`src/rtl/vram_arbiter.sv`:
```
// Arbiter sharing one single-port VRAM between display reads, which always win, and writes.
// Define VRAM_WR_FIFO_EN to buffer writes in a FIFO_DEPTH-entry FIFO drained in free cycles.
module vram_arbiter #(
  parameter int unsigned ADDR_W     = 10,
  parameter int unsigned DATA_W     = 20,
  parameter int unsigned STARVE_LIM = 64,
  parameter int unsigned FIFO_DEPTH = 4
) (
  input  logic              clk_i,
  input  logic              rst_i,
  input  logic              rd_req_i,
  input  logic [ADDR_W-1:0] rd_addr_i,
  output logic              rd_valid_o,
  output logic [DATA_W-1:0] rd_data_o,
  input  logic              wr_req_i,
  input  logic [ADDR_W-1:0] wr_addr_i,
  input  logic [DATA_W-1:0] wr_data_i,
  output logic              wr_ack_o,
  output logic              wr_busy_o,
  output logic              wr_starve_o,
  output logic [ADDR_W-1:0] mem_addr_o,
  output logic              mem_we_o,
  output logic [DATA_W-1:0] mem_wdata_o,
  input  logic [DATA_W-1:0] mem_rdata_i
);

  localparam int unsigned CntW = $clog2(STARVE_LIM + 1);
  localparam logic [CntW-1:0] LimCnt = CntW'(STARVE_LIM);

  typedef enum logic [1:0] {StIdle, StRd, StWr} state_e;

  state_e            state_q, state_d;
  logic              rd_valid_q;
  logic [DATA_W-1:0] rd_data_q;
  logic              wr_ack_q;
  logic [CntW-1:0]   cnt_q, cnt_d;
  logic [ADDR_W-1:0] addr_q;
  logic [DATA_W-1:0] wdata_q;

  logic              wr_elig;
  logic              wr_grant;
  logic              ack_d;
  logic [ADDR_W-1:0] src_addr;
  logic [DATA_W-1:0] src_data;

`ifdef VRAM_WR_FIFO_EN
  localparam int unsigned PtrW = $clog2(FIFO_DEPTH);

  logic [ADDR_W-1:0] fifo_addr_q [FIFO_DEPTH];
  logic [DATA_W-1:0] fifo_data_q [FIFO_DEPTH];
  logic [PtrW-1:0]   wptr_q, rptr_q;
  logic [PtrW:0]     count_q;
  logic              push, full, empty;

  assign full      = (count_q == (PtrW + 1)'(FIFO_DEPTH));
  assign empty     = (count_q == '0);
  assign push      = wr_req_i && !wr_ack_q && !full;
  assign wr_elig   = !empty;
  assign src_addr  = fifo_addr_q[rptr_q];
  assign src_data  = fifo_data_q[rptr_q];
  assign ack_d     = push;
  assign wr_busy_o = !rst_i && (!empty || (wr_req_i && !wr_ack_q));

  always_ff @(posedge clk_i) begin
    if (rst_i) begin
      wptr_q  <= '0;
      rptr_q  <= '0;
      count_q <= '0;
    end else begin
      if (push) begin
        fifo_addr_q[wptr_q] <= wr_addr_i;
        fifo_data_q[wptr_q] <= wr_data_i;
        wptr_q              <= wptr_q + 1'b1;
      end
      if (wr_grant) rptr_q <= rptr_q + 1'b1;
      case ({push, wr_grant})
        2'b10:   count_q <= count_q + 1'b1;
        2'b01:   count_q <= count_q - 1'b1;
        default: count_q <= count_q;
      endcase
    end
  end
`else
  logic unused_fifo_depth;

  assign unused_fifo_depth = ^FIFO_DEPTH;
  assign wr_elig   = wr_req_i && !wr_ack_q;
  assign src_addr  = wr_addr_i;
  assign src_data  = wr_data_i;
  assign ack_d     = wr_grant;
  assign wr_busy_o = !rst_i && wr_req_i && !wr_ack_q;
`endif

  // Reads always win; the bus holds its last address/data when nothing is granted.
  always_comb begin
    state_d     = StIdle;
    wr_grant    = 1'b0;
    mem_addr_o  = addr_q;
    mem_we_o    = 1'b0;
    mem_wdata_o = wdata_q;
    cnt_d       = cnt_q;
    if (rst_i) begin
      mem_addr_o  = '0;
      mem_wdata_o = '0;
    end else if (rd_req_i) begin
      state_d    = StRd;
      mem_addr_o = rd_addr_i;
    end else if (wr_elig) begin
      state_d     = StWr;
      wr_grant    = 1'b1;
      mem_addr_o  = src_addr;
      mem_we_o    = 1'b1;
      mem_wdata_o = src_data;
    end
    if (wr_grant) begin
      cnt_d = '0;
    end else if (!rst_i && wr_elig && (cnt_q != LimCnt)) begin
      cnt_d = cnt_q + 1'b1;
    end
  end

  always_ff @(posedge clk_i) begin
    if (rst_i) begin
      state_q    <= StIdle;
      rd_valid_q <= 1'b0;
      rd_data_q  <= '0;
      wr_ack_q   <= 1'b0;
      cnt_q      <= '0;
      addr_q     <= '0;
      wdata_q    <= '0;
    end else begin
      state_q    <= state_d;
      // RAM data for a read issued last cycle is valid now; it reaches rd_data_o next cycle.
      rd_valid_q <= (state_q == StRd);
      if (state_q == StRd) rd_data_q <= mem_rdata_i;
      wr_ack_q   <= ack_d;
      cnt_q      <= cnt_d;
      addr_q     <= mem_addr_o;
      wdata_q    <= mem_wdata_o;
    end
  end

  assign rd_valid_o  = rd_valid_q;
  assign rd_data_o   = rd_data_q;
  assign wr_ack_o    = wr_ack_q;
  assign wr_starve_o = (cnt_q == LimCnt);

endmodule

```
`config.mk`:
```
export PLATFORM = asap7
export DESIGN_NAME = vram_arbiter
export DESIGN_NICKNAME = d
export VERILOG_FILES = /design/src/rtl/vram_arbiter.sv
export SDC_FILE = /design/constraint.sdc
export NUM_CORES = 1
export LEC_CHECK = 0
export BUFFER_PORTS_ARGS = -buffer_cell BUFx2_ASAP7_75t_R
export CAP_MARGIN = 20
export CORE_MARGIN = 2
export CORE_UTILIZATION = 54
export CORNER = TC
export DETAILED_ROUTE_END_ITERATION = 6
export PLACE_DENSITY_LB_ADDON = 0.2
export SLEW_MARGIN = 10
export SYNTH_ARGS = -nofsm -noshare
export SYNTH_HDL_FRONTEND = slang
export SYNTH_SLANG_ARGS = --single-unit
```
`constraint.sdc`:
```
# times in ps, capacitances in fF
create_clock -name clk_i -period 375 [get_ports clk_i]
set_clock_uncertainty 10 [all_clocks]
set_input_delay 18.75 -clock clk_i [delete_from_list [all_inputs] [get_ports clk_i]]
set_output_delay 18.75 -clock clk_i [all_outputs]
set_load 1 [all_outputs]
```
== Word level (Yosys, flattened, before mapping) ==
Index checks and enable logic that the tools add are counted.

* Input bits: 64
* Register bits after elaboration: 61
* Output and inout port bits: 55
* Logic and storage cells: 32

* Muxes and demuxes: 11
* Reductions and logical operators: 9
* Equality and inequality tests: 3
* Add/subtract/negate cells: 1

{| class="wikitable"
|+ Operators by type and width
! kind !! number
|-
| $mux W20 || 3
|-
| $mux W10 || 3
|-
| $add A7 B1 Y7 const B || 1
|-
| $eq A7 B7 Y1 const B || 1
|-
| $ne A7 B7 Y1 const B || 1
|-
| $logic_and A1 B1 Y1 || 5
|-
| $mux W1 || 4
|-
| $reduce_or A2 Y1 || 2
|-
| $eq A2 B1 Y1 const B || 1
|-
| $logic_not A1 Y1 || 2
|-
| $mux W2 || 1
|}

== Depth between registers and ports, before layout ==
Gate-level depths: netlist of the first run.

* Depth after elaboration: 6
* Depth in mapped cells: 5
* Mapped depth without buffers: 4

== Worst setup path before layout of the first run ==
No wires, ideal clock.

* Path kind: register -> register
* From: register cnt_q[3]
* To: register cnt_q[5]
* Library setup time: 17.1 ps
* Data required time: 347.9 ps
* Arrival time: 198.2 ps
* Slack: 149.7 ps
* Cell stages (with the launch flop): 5
* Buffers on the path: 0
* Period minus slack after synthesis: 225.3 ps
* Cells stage by stage: DFFHQNx1 OR4x1 OR4x1 XOR2x2 AND2x2

* Longest elaborated chain between the ends: 2
* Elaborated cells between the ends (all ways): 3
* Classes of those cells: add/sub: 1; eq/ne: 1; reduce/logical: 1

{| class="wikitable"
|+ Ends and longest elaborated chain
! what !! line !! text
|-
| start: declaration || 36 || <nowiki>logic [CntW-1:0] cnt_q, cnt_d;</nowiki>
|-
| start signal: assignment || 137 || <nowiki>cnt_q <= cnt_d;</nowiki>
|-
| parallel branches: the longest is 2 deep, another holds $add A7 B1 Y7 || -- ||
|}

Several ways; the timed one is not identified.
A chain may end at the register's enable or synchronous reset.

== Worst setup path in the final report of the first run ==
* From: register wr_ack_q (netlist: wr_ack_o)
* To: output port mem_wdata_o[15]

* Longest elaborated chain between the ends: 5

{| class="wikitable"
|+ Ends and longest elaborated chain
! what !! line !! text
|-
| start: declaration || 35 || <nowiki>logic wr_ack_q;</nowiki>
|-
| start signal: assignment || 136 || <nowiki>wr_ack_q <= ack_d;</nowiki>
|-
| $logic_not A1 Y1 || 87 || <nowiki>assign wr_elig = wr_req_i && !wr_ack_q;</nowiki>
|-
| $logic_and A1 B1 Y1 || 87 ||
|-
| $mux W20 || 108 || <nowiki>end else if (wr_elig) begin</nowiki>
|-
| $mux W20 || 105 || <nowiki>end else if (rd_req_i) begin</nowiki>
|-
| $mux W20 || 102 || <nowiki>if (rst_i) begin</nowiki>
|-
| end: declaration || 23 || <nowiki>output logic [DATA_W-1:0] mem_wdata_o,</nowiki>
|}

Every way passes these cells.

==> results of run 1 <==
power groups by stage:
stage	clock [mW]	sequential, mW	combinational [mW]
floorplan	0	0.218	0.0581
global placement	0	0.218	0.0852
detailed placement	0	0.218	0.0861
CTS	0.115	0.210	0.104
global route	0.121	0.211	0.111
finish	0.114	0.210	0.105
cell families (layout without fill, tap and decap cells):
| family | count (synthesis) | in the layout | share of synthesized area [%] |
|---|---|---|---|
| buf+inv | 53 | 270 | 8.10 |
| flops | 61 | 61 | 44.3 |
| simple gates | 70 | 70 | 16.1 |
| xor+xnor | 2 | 2 | 0.836 |
| compound gates | 113 | 113 | 30.7 |
per-layer routing:
layer	vias up	share of wire [%]	track usage, %	wire length (µm)
M7	-	0	0	0
M6	0	0	0	0
M5	0	6.9	3.85	75
M4	90	11	3.83	121
M3	254	48	16.5	522
M2	1943	34	15.7	371
M1	1490	-	-	-
flip-flops by register name (all words and copies together) (netlist names):
name	flops
cnt_q	7
wdata_q	20
state_q	2
wr_ack_o	1
rd_data_o	20
rd_valid_o	1
addr_q	10
final cells by class:
type                       count  area, µm²
clock buffer                  13       1.08
clock inverter                 3      0.219
fill                         346       13.5
inverter                      27       1.20
multi-input combinational    185       19.1
sequential                    61       17.8
tap                           62       1.81
timing repair buffer         227       16.7
per-stage QoR:
| stage | total power, mW | cell area (µm²) |
|---|---|---|
| final | 0.429 | 57.9 |
| after global routing | 0.442 | 57.9 |
| after CTS | 0.429 | 57.7 |
| after floorplan | 0.276 | 40.1 |
| after detailed placement | 0.304 | 49.1 |
| after global placement | 0.303 | 49.1 |
path summary, 6_finish.rpt:
kind                            startpoint              end  slack (ps)  depth (start not counted)
worst max-delay path              wr_ack_o  mem_wdata_o[15]          15                          6
worst min-delay path              rd_req_i       state_q[0]           5                          3
worst max register to register    wr_ack_o         cnt_q[1]          89                          5
worst min register to register    cnt_q[4]         cnt_q[4]          61                          2
worst reg2reg max path: cells and delay by family (launching register included):
family                 cells  stage delay [ps]
buffers and inverters      1               48
and+or+nand+nor            4              148
DFF                        1               68
timing repair:
| action | in CTS | in global routing |
|---|---|---|
| hold endpoints to repair | 56 | 5 |
| resized for setup | 0 | 0 |
| hold buffers | 101 | 2 |
placed cells by master (no fill, tap or decap), drive strengths merged:
cell type / instances
OR5: 2
INV: 30
OA211: 81
XNOR2: 1
AND2: 7
AND3: 8
NAND2: 37
XOR2: 1
BUF: 240
OR3: 1
OR4: 4
OAI21: 2
AND5: 1
AO21: 30
DFFHQN: 61
OR2: 10
==> flow_metrics.tcl, run 1 <==
set metrics [dict create \
    status "completed" \
    synth-main-ff-cell "DFFHQNx1" \
    worst_setup_path_end_kind "output port" \
    portBuffers 118 \
    path_max_fanout 19 \
    drc 0 \
    worst_ep_arrival_time_ps 332 \
    totalWireLength_um 1090 \
    ys_seq_elements 61 \
    yosysMostFrequentCell "OA211x2" \
    synth_common_cells "OA211x2 (81), DFFHQNx1 (61), NAND2x1 (35)" \
    synth_top_area_share_pct 44.3 \
    worstPathRequired_ps 346 \
    place_inst 459 \
    grt_first_pass_wirelength_um 1720 \
    crit_buf_inv 2 \
    crit_family "simple AND/OR/NAND/NOR gates" \
    drive_above_1_share_pct 66.9 \
    chipHeight_um 12.6 \
    via_count 3777 \
    rows 31 \
    postRouteAntennaNets 0 \
    synth-seq-area-share_pct 44.3 \
    worstMarginPinSlew_ps 212 \
    seqPwrFrac_pct 48.9 \
    first_iter_violations 208 \
    holdWs_ps 4.98 \
    dpl_worst_slack_ps 85.5 \
    area_delta_synth_final_pct 44.2 \
    start_kind "flip-flop" \
    yosysUniqueCellTypes 20 \
    yosys.area.top_type "DFFHQNx1" \
    postCtsSetupRepairBufs 0 \
    dr.pass1.iters 4 \
    yosysWarnings 1 \
    drv_slew 0 \
    cts_buffers 9 \
    synth_area_leaders "DFFHQNx1 (44%), OA211x2 (24%), NAND2x1 (7.6%)" \
    grt_pass1_vias 3553 \
    setup_viol 0 \
    setup_tns_ps 0 \
    initial_utilization_pct 56.2 \
    slew_headroom_pct 33.7 \
    power.internal_mw 0.311 \
    syn_nets 363 \
    cts-root-buf "BUFx2" \
    grt_overflow 0 \
    critical_path.max_stage_delay_ps 68 \
    layout.nets 575 \
    fp.dieW_um 12.6 \
    finalCritPeriodShare_pct 96.1 \
    insertion_delay_ps 61 \
    syn_area_per_cell_um2 0.134 \
    max_freq_ghz 2.77 \
    dieArea_um2 159 \
    swShare_pct 27.5 \
    final_util_pct 81.0 \
    pwr_density_cell_nw_per_um2 7420 \
    rsz0062_at_grt "no" \
    path_clk_slew_ps 31 \
    via_per_inst 6.53 \
    synth_cells 299 \
    p_switching_mw 0.118 \
    synthArstFlopShare_pct 0 \
    cts_buffer_depth 2 \
    cap_viol_max_count 0 \
    fin_cells 578 \
    critical_path.slowest_cell "DFFHQNx1" \
    place.gp.congestion 0.542 \
    p_leak_nw 50.9 \
    antenna_cells 0 \
    cts_tree "done" \
    pin_count 119 \
    critPathKind "reg2out" \
    fin_ws_ps 14.6 \
    cts.sinks 61 \
    hp-class "in2reg" \
    hold_violations 0 \
    cts.htree.levels 3 \
    mappedNetlistArea_um2 40.1 \
    grt_max_degree 75 \
    wl_per_cell_um 1.89 \
    crit_chain "AND2x2 -> NAND2x2 -> BUFx3 -> NAND2x1 -> OA211x2 -> BUFx2" \
    clkPwrFrac_pct 26.6 \
    grt_use_total_pct 8.17 \
    fin_crit_ps 360 \
    hpwl_um 729 \
    fp.coreArea_um2 71.4 \
    comb_power_share_pct 24.5 \
    vdd.ir_drop.worst_mv 1.97 \
]
Power figures use the tool's default switching activity.
==> run 2, diff against run 1 <==
Settings changed: RECOVER_POWER set to 100.
==> flow_metrics.tcl, run 2 (same netlist as run 1, synthesis figures left out) <==
set metrics [dict create \
    status "completed" \
    hpwl_um 729 \
    final_area_um2 57.8 \
    final_util_pct 81.0 \
    grt_first_pass_wirelength_um 1720 \
    dpl_cell_area_um2 49.1 \
    worstPathRequired_ps 346 \
    final_cell_mix "BUFx2 (233), OA211x2 (81), DFFHQNx1 (61)" \
    vdd.ir_drop.worst_mv 1.97 \
    fin_crit_ps 360 \
    rrSetupSlack_ps 89 \
    antenna_cells 0 \
    cts_tree "done" \
    worstMarginPinSlew_ps 211 \
    cts.htree.levels 3 \
    min_to "state_q[0]" \
    fp.coreArea_um2 71.4 \
    grt_use_total_pct 8.17 \
    slew_headroom_pct 34.0 \
    rsz0062_at_grt "no" \
    r2r_cells 5 \
    m2_length_um 374 \
    dieArea_um2 159 \
    rows 31 \
    setup_viol 0 \
    first_iter_violations 201 \
    max_freq_ghz 2.78 \
    place.gp.congestion 0.542 \
    grt_max_degree 75 \
    crit_chain "AND2x2 -> NAND2x2 -> BUFx3 -> NAND2x1 -> OA211x2 -> BUFx2" \
    m4_length_um 120 \
    r2r_start "wr_ack_o" \
    critical_path.max_stage_delay_ps 68 \
    pwr_density_cell_nw_per_um2 7420 \
    worstHoldPathCells 3 \
    initial_utilization_pct 56.2 \
    cts.sinks 61 \
    via_count 3765 \
    cts-root-buf "BUFx2" \
    cap_viol_max_count 0 \
    grt_pass1_vias 3553 \
    crit_family "simple AND/OR/NAND/NOR gates" \
    wl_per_cell_um 1.88 \
    hp-class "in2reg" \
    postRouteAntennaNets 0 \
    critical_path.slowest_cell "DFFHQNx1" \
    pin_count 119 \
    power.total_mw 0.429 \
    start_kind "flip-flop" \
    insertion_delay_ps 60 \
    portBuffers 118 \
    p_leak_nw 50.8 \
    area_delta_synth_final_pct 44.2 \
    worst_setup_path_end_kind "output port" \
    crit_buf_inv 2 \
    critPathKind "reg2out" \
    cts_buffer_depth 2 \
    postCtsSetupRepairBufs 0 \
    drv_slew 0 \
    busiest_layer "M3" \
    r2r_end "cnt_q[3]" \
    final_common_cell "BUFx2" \
    grt_use_m3_pct 16.5 \
    layout.nets 575 \
    drive_above_1_share_pct 66.9 \
    grt_overflow 0 \
    grt.m4_usage_pct 3.83 \
    worstHoldStart "rd_req_i" \
    fp.dieW_um 12.6 \
    hold_violations 0 \
    drc 0 \
    path_clk_slew_ps 31 \
    cts_buffers 9 \
    finalCritPeriodShare_pct 95.9 \
    dr.pass1.iters 4 \
    worst_ep_arrival_time_ps 331 \
    holdWs_ps 5.44 \
    dr_wl_m3_um 515 \
    chipHeight_um 12.6 \
    via_per_inst 6.51 \
    totalWireLength_um 1090 \
    setup_tns_ps 0 \
    path_max_fanout 19 \
    grt_util_m2_pct 15.7 \
]
## run 2: cell types whose count changed in the layout (fill, tap and decap cells not counted)
cell   delta
BUFx2     +2
BUFx3     -2
## run 2: worst max path at each step
stage	startpoint	to	slack, ps	cells past startpoint
6_report	wr_ack_o	mem_wdata_o[15]	15	6
3_3_place_gp	wr_ack_o	mem_wdata_o[17]	91	6
4_1_cts	wr_ack_o	mem_wdata_o[17]	13	6
5_1_grt	wr_ack_o	mem_wdata_o[17]	0.2	6
2_1_floorplan	cnt_q[3]	cnt_q[5]	150	4
3_5_place_dp	wr_ack_o	mem_wdata_o[17]	86	6
## run 2: per-layer routing
layer / up-vias / share of wire [%]
M7: - / 0
M6: 0 / 0
M5: 0 / 7.1
M4: 92 / 11
M3: 265 / 47
M2: 1918 / 34
M1: 1490 / -
## run 2: timing repair
action	4_1_cts	5_1_grt
hold buffers	101	2
hold endpoints to repair	56	5
gates resized for setup	0	0
## run 2: layout make-up
class / instances / area [µm²]
inverters: 27 / 1.20
fillers: 348 / 13.6
clock inverters: 3 / 0.219
repair buffers: 227 / 16.7
well taps: 62 / 1.81
multi-input cells: 185 / 19.1
clock buffers: 13 / 1.08
flip-flops and latches: 61 / 17.8
## run 2: stage by stage
stage	worst slack, ps	instances
finish	15.3	578
global placement	91.3	459
CTS	13.0	576
floorplan	150	299
global route	0.173	578
detailed placement	85.5	459
## run 2: worst reg2reg max path, delay by kind of cell, from the launching register on
kind                   cells  stage delay (ps)
flip-flops                 1               68
AND/OR/NAND/NOR            3              117
buffers and inverters      1               48
AO/OA/AOI/OAI              1               31
## run 2: where the power goes
group	leakage (nW)	internal [mW]	total [mW]	switching, mW
Combinational	35.7	0.0618	0.105	0.0433
Clock	1.32	0.0442	0.114	0.0696
Sequential	13.7	0.205	0.210	0.00490
Total	50.8	0.311	0.429	0.118
==> run 3, diff against run 2 <==
Settings changed: CORE_UTILIZATION 54 to 50, GPL_TIMING_DRIVEN set to 0.
Clock period 375 ps to 400 ps, I/O delays scaled along.
==> flow_metrics.tcl, run 3 (same netlist as run 1, synthesis figures left out) <==
set metrics [dict create \
    grt_first_pass_wirelength_um 1820 \
    r2r_end "addr_q[8]" \
    cts.htree.levels 3 \
    cts_buffers 9 \
    cts_tree "done" \
    worst_ep_arrival_time_ps 326 \
    wl_per_cell_um 1.95 \
    final_common_cell "BUFx2" \
    r2r_cells 6 \
    rrSetupSlack_ps 141 \
    pwr_density_cell_nw_per_um2 6940 \
    antenna_cells 0 \
    grt_pass1_vias 3779 \
    totalWireLength_um 1170 \
    setup_tns_ps 0 \
    setup_viol 0 \
    drive_above_1_share_pct 67.6 \
    place_inst 481 \
    crit_start "wr_ack_o" \
    chipHeight_um 13.0 \
    worstMarginPinSlew_ps 60.8 \
    worstHoldPathCells 4 \
    finalCritPeriodShare_pct 89.0 \
    r2r_start "wr_ack_o" \
    postCtsSetupRepairBufs 0 \
    fin_crit_ps 356 \
    grt_max_degree 11 \
    cts-root-buf "BUFx2" \
    final_cell_mix "BUFx2 (258), OA211x2 (81), DFFHQNx1 (61)" \
    fin_cells 601 \
    start_kind "flip-flop" \
    rsz0062_at_grt "no" \
    final_util_pct 77.5 \
    status "completed" \
    grt_use_total_pct 8.34 \
    max_freq_ghz 2.81 \
    area_delta_synth_final_pct 47.8 \
    p_leak_nw 52.3 \
    fin_ws_ps 44.0 \
    first_iter_violations 94 \
    drc 0 \
    vdd.ir_drop.worst_mv 1.84 \
    fp.coreArea_um2 76.5 \
    hp-class "in2reg" \
    final_area_um2 59.3 \
    via_per_inst 6.58 \
    path_max_fanout 10 \
    critPathKind "reg2out" \
    slew_headroom_pct 81.0 \
    cts.sinks 61 \
    cts_hold_buf 101 \
    hpwl_um 810 \
    dr.pass1.iters 4 \
    dieArea_um2 168 \
    min_to "wr_ack_o" \
    hold_violations 0 \
    pin_count 119 \
    cts_buffer_depth 2 \
    drv_slew 0 \
    worst_setup_path_end_kind "output port" \
    rows 32 \
    place.gp.congestion 0.536 \
    layout.nets 596 \
    worstHoldStart "wr_req_i" \
    insertion_delay_ps 62 \
    cts_resized 0 \
    cap_viol_max_count 0 \
    dpl_cell_area_um2 50.6 \
    path_clk_slew_ps 34 \
    portBuffers 118 \
    via_count 3954 \
    fp.dieW_um 13.0 \
    postRouteAntennaNets 0 \
    initial_utilization_pct 52.4 \
    grt_overflow 0 \
    worstPathRequired_ps 370 \
    dpl_worst_slack_ps 146 \
]
## run 3: cell types whose count changed in the layout (fill, tap and decap cells not counted), sizes merged
cell  change
BUF      +21
## run 3: where the power goes
group / switching (mW) / internal, mW / total [mW]
Sequential: 0.00461 / 0.192 / 0.197
Combinational: 0.0419 / 0.0600 / 0.102
Clock: 0.0671 / 0.0452 / 0.112
## run 3: metal layers
metal	vias up	GRT usage [%]	wire length (µm)
M2	2040	16.3	403
M4	91	3.95	135
M1	1532	-	-
M5	0	4.22	87
M3	291	16.4	547
M6	0	0	0
M7	-	0	0
## run 3: area by class of cell
cell class              count  area (µm²)
multi-input cells         185        19.0
flip-flops and latches     61        17.8
fillers                   382        17.2
repair buffers            222        16.2
plain buffers              26        1.97
well taps                  64        1.87
inverters                  27        1.18
clock buffers              13        1.12
clock inverters             3       0.219
## run 3: critical path, cell delays in order (launching register included)
cell and delay (ps):
DFFHQNx1 64, AND2x2 35, NAND2x1 33, BUFx2 52
NAND2x1 17, OA211x2 38, BUFx2 22
## run 3: worst max path at each step
stage | to | cells after the start
global placement | mem_wdata_o[2] | 6
finish | mem_wdata_o[6] | 6
detailed placement | mem_wdata_o[15] | 6
floorplan | cnt_q[5] | 4
CTS | mem_wdata_o[15] | 6
global route | mem_wdata_o[8] | 6
## run 3: per-stage QoR
stage | hold slack [ps] | total power, mW
4_1_cts | -10.5 | 0.412
6_report | 6.03 | 0.411
2_1_floorplan | 29.1 | 0.259
3_3_place_gp | 45.8 | 0.288
5_1_grt | -0.187 | 0.424
3_5_place_dp | 46.0 | 0.289
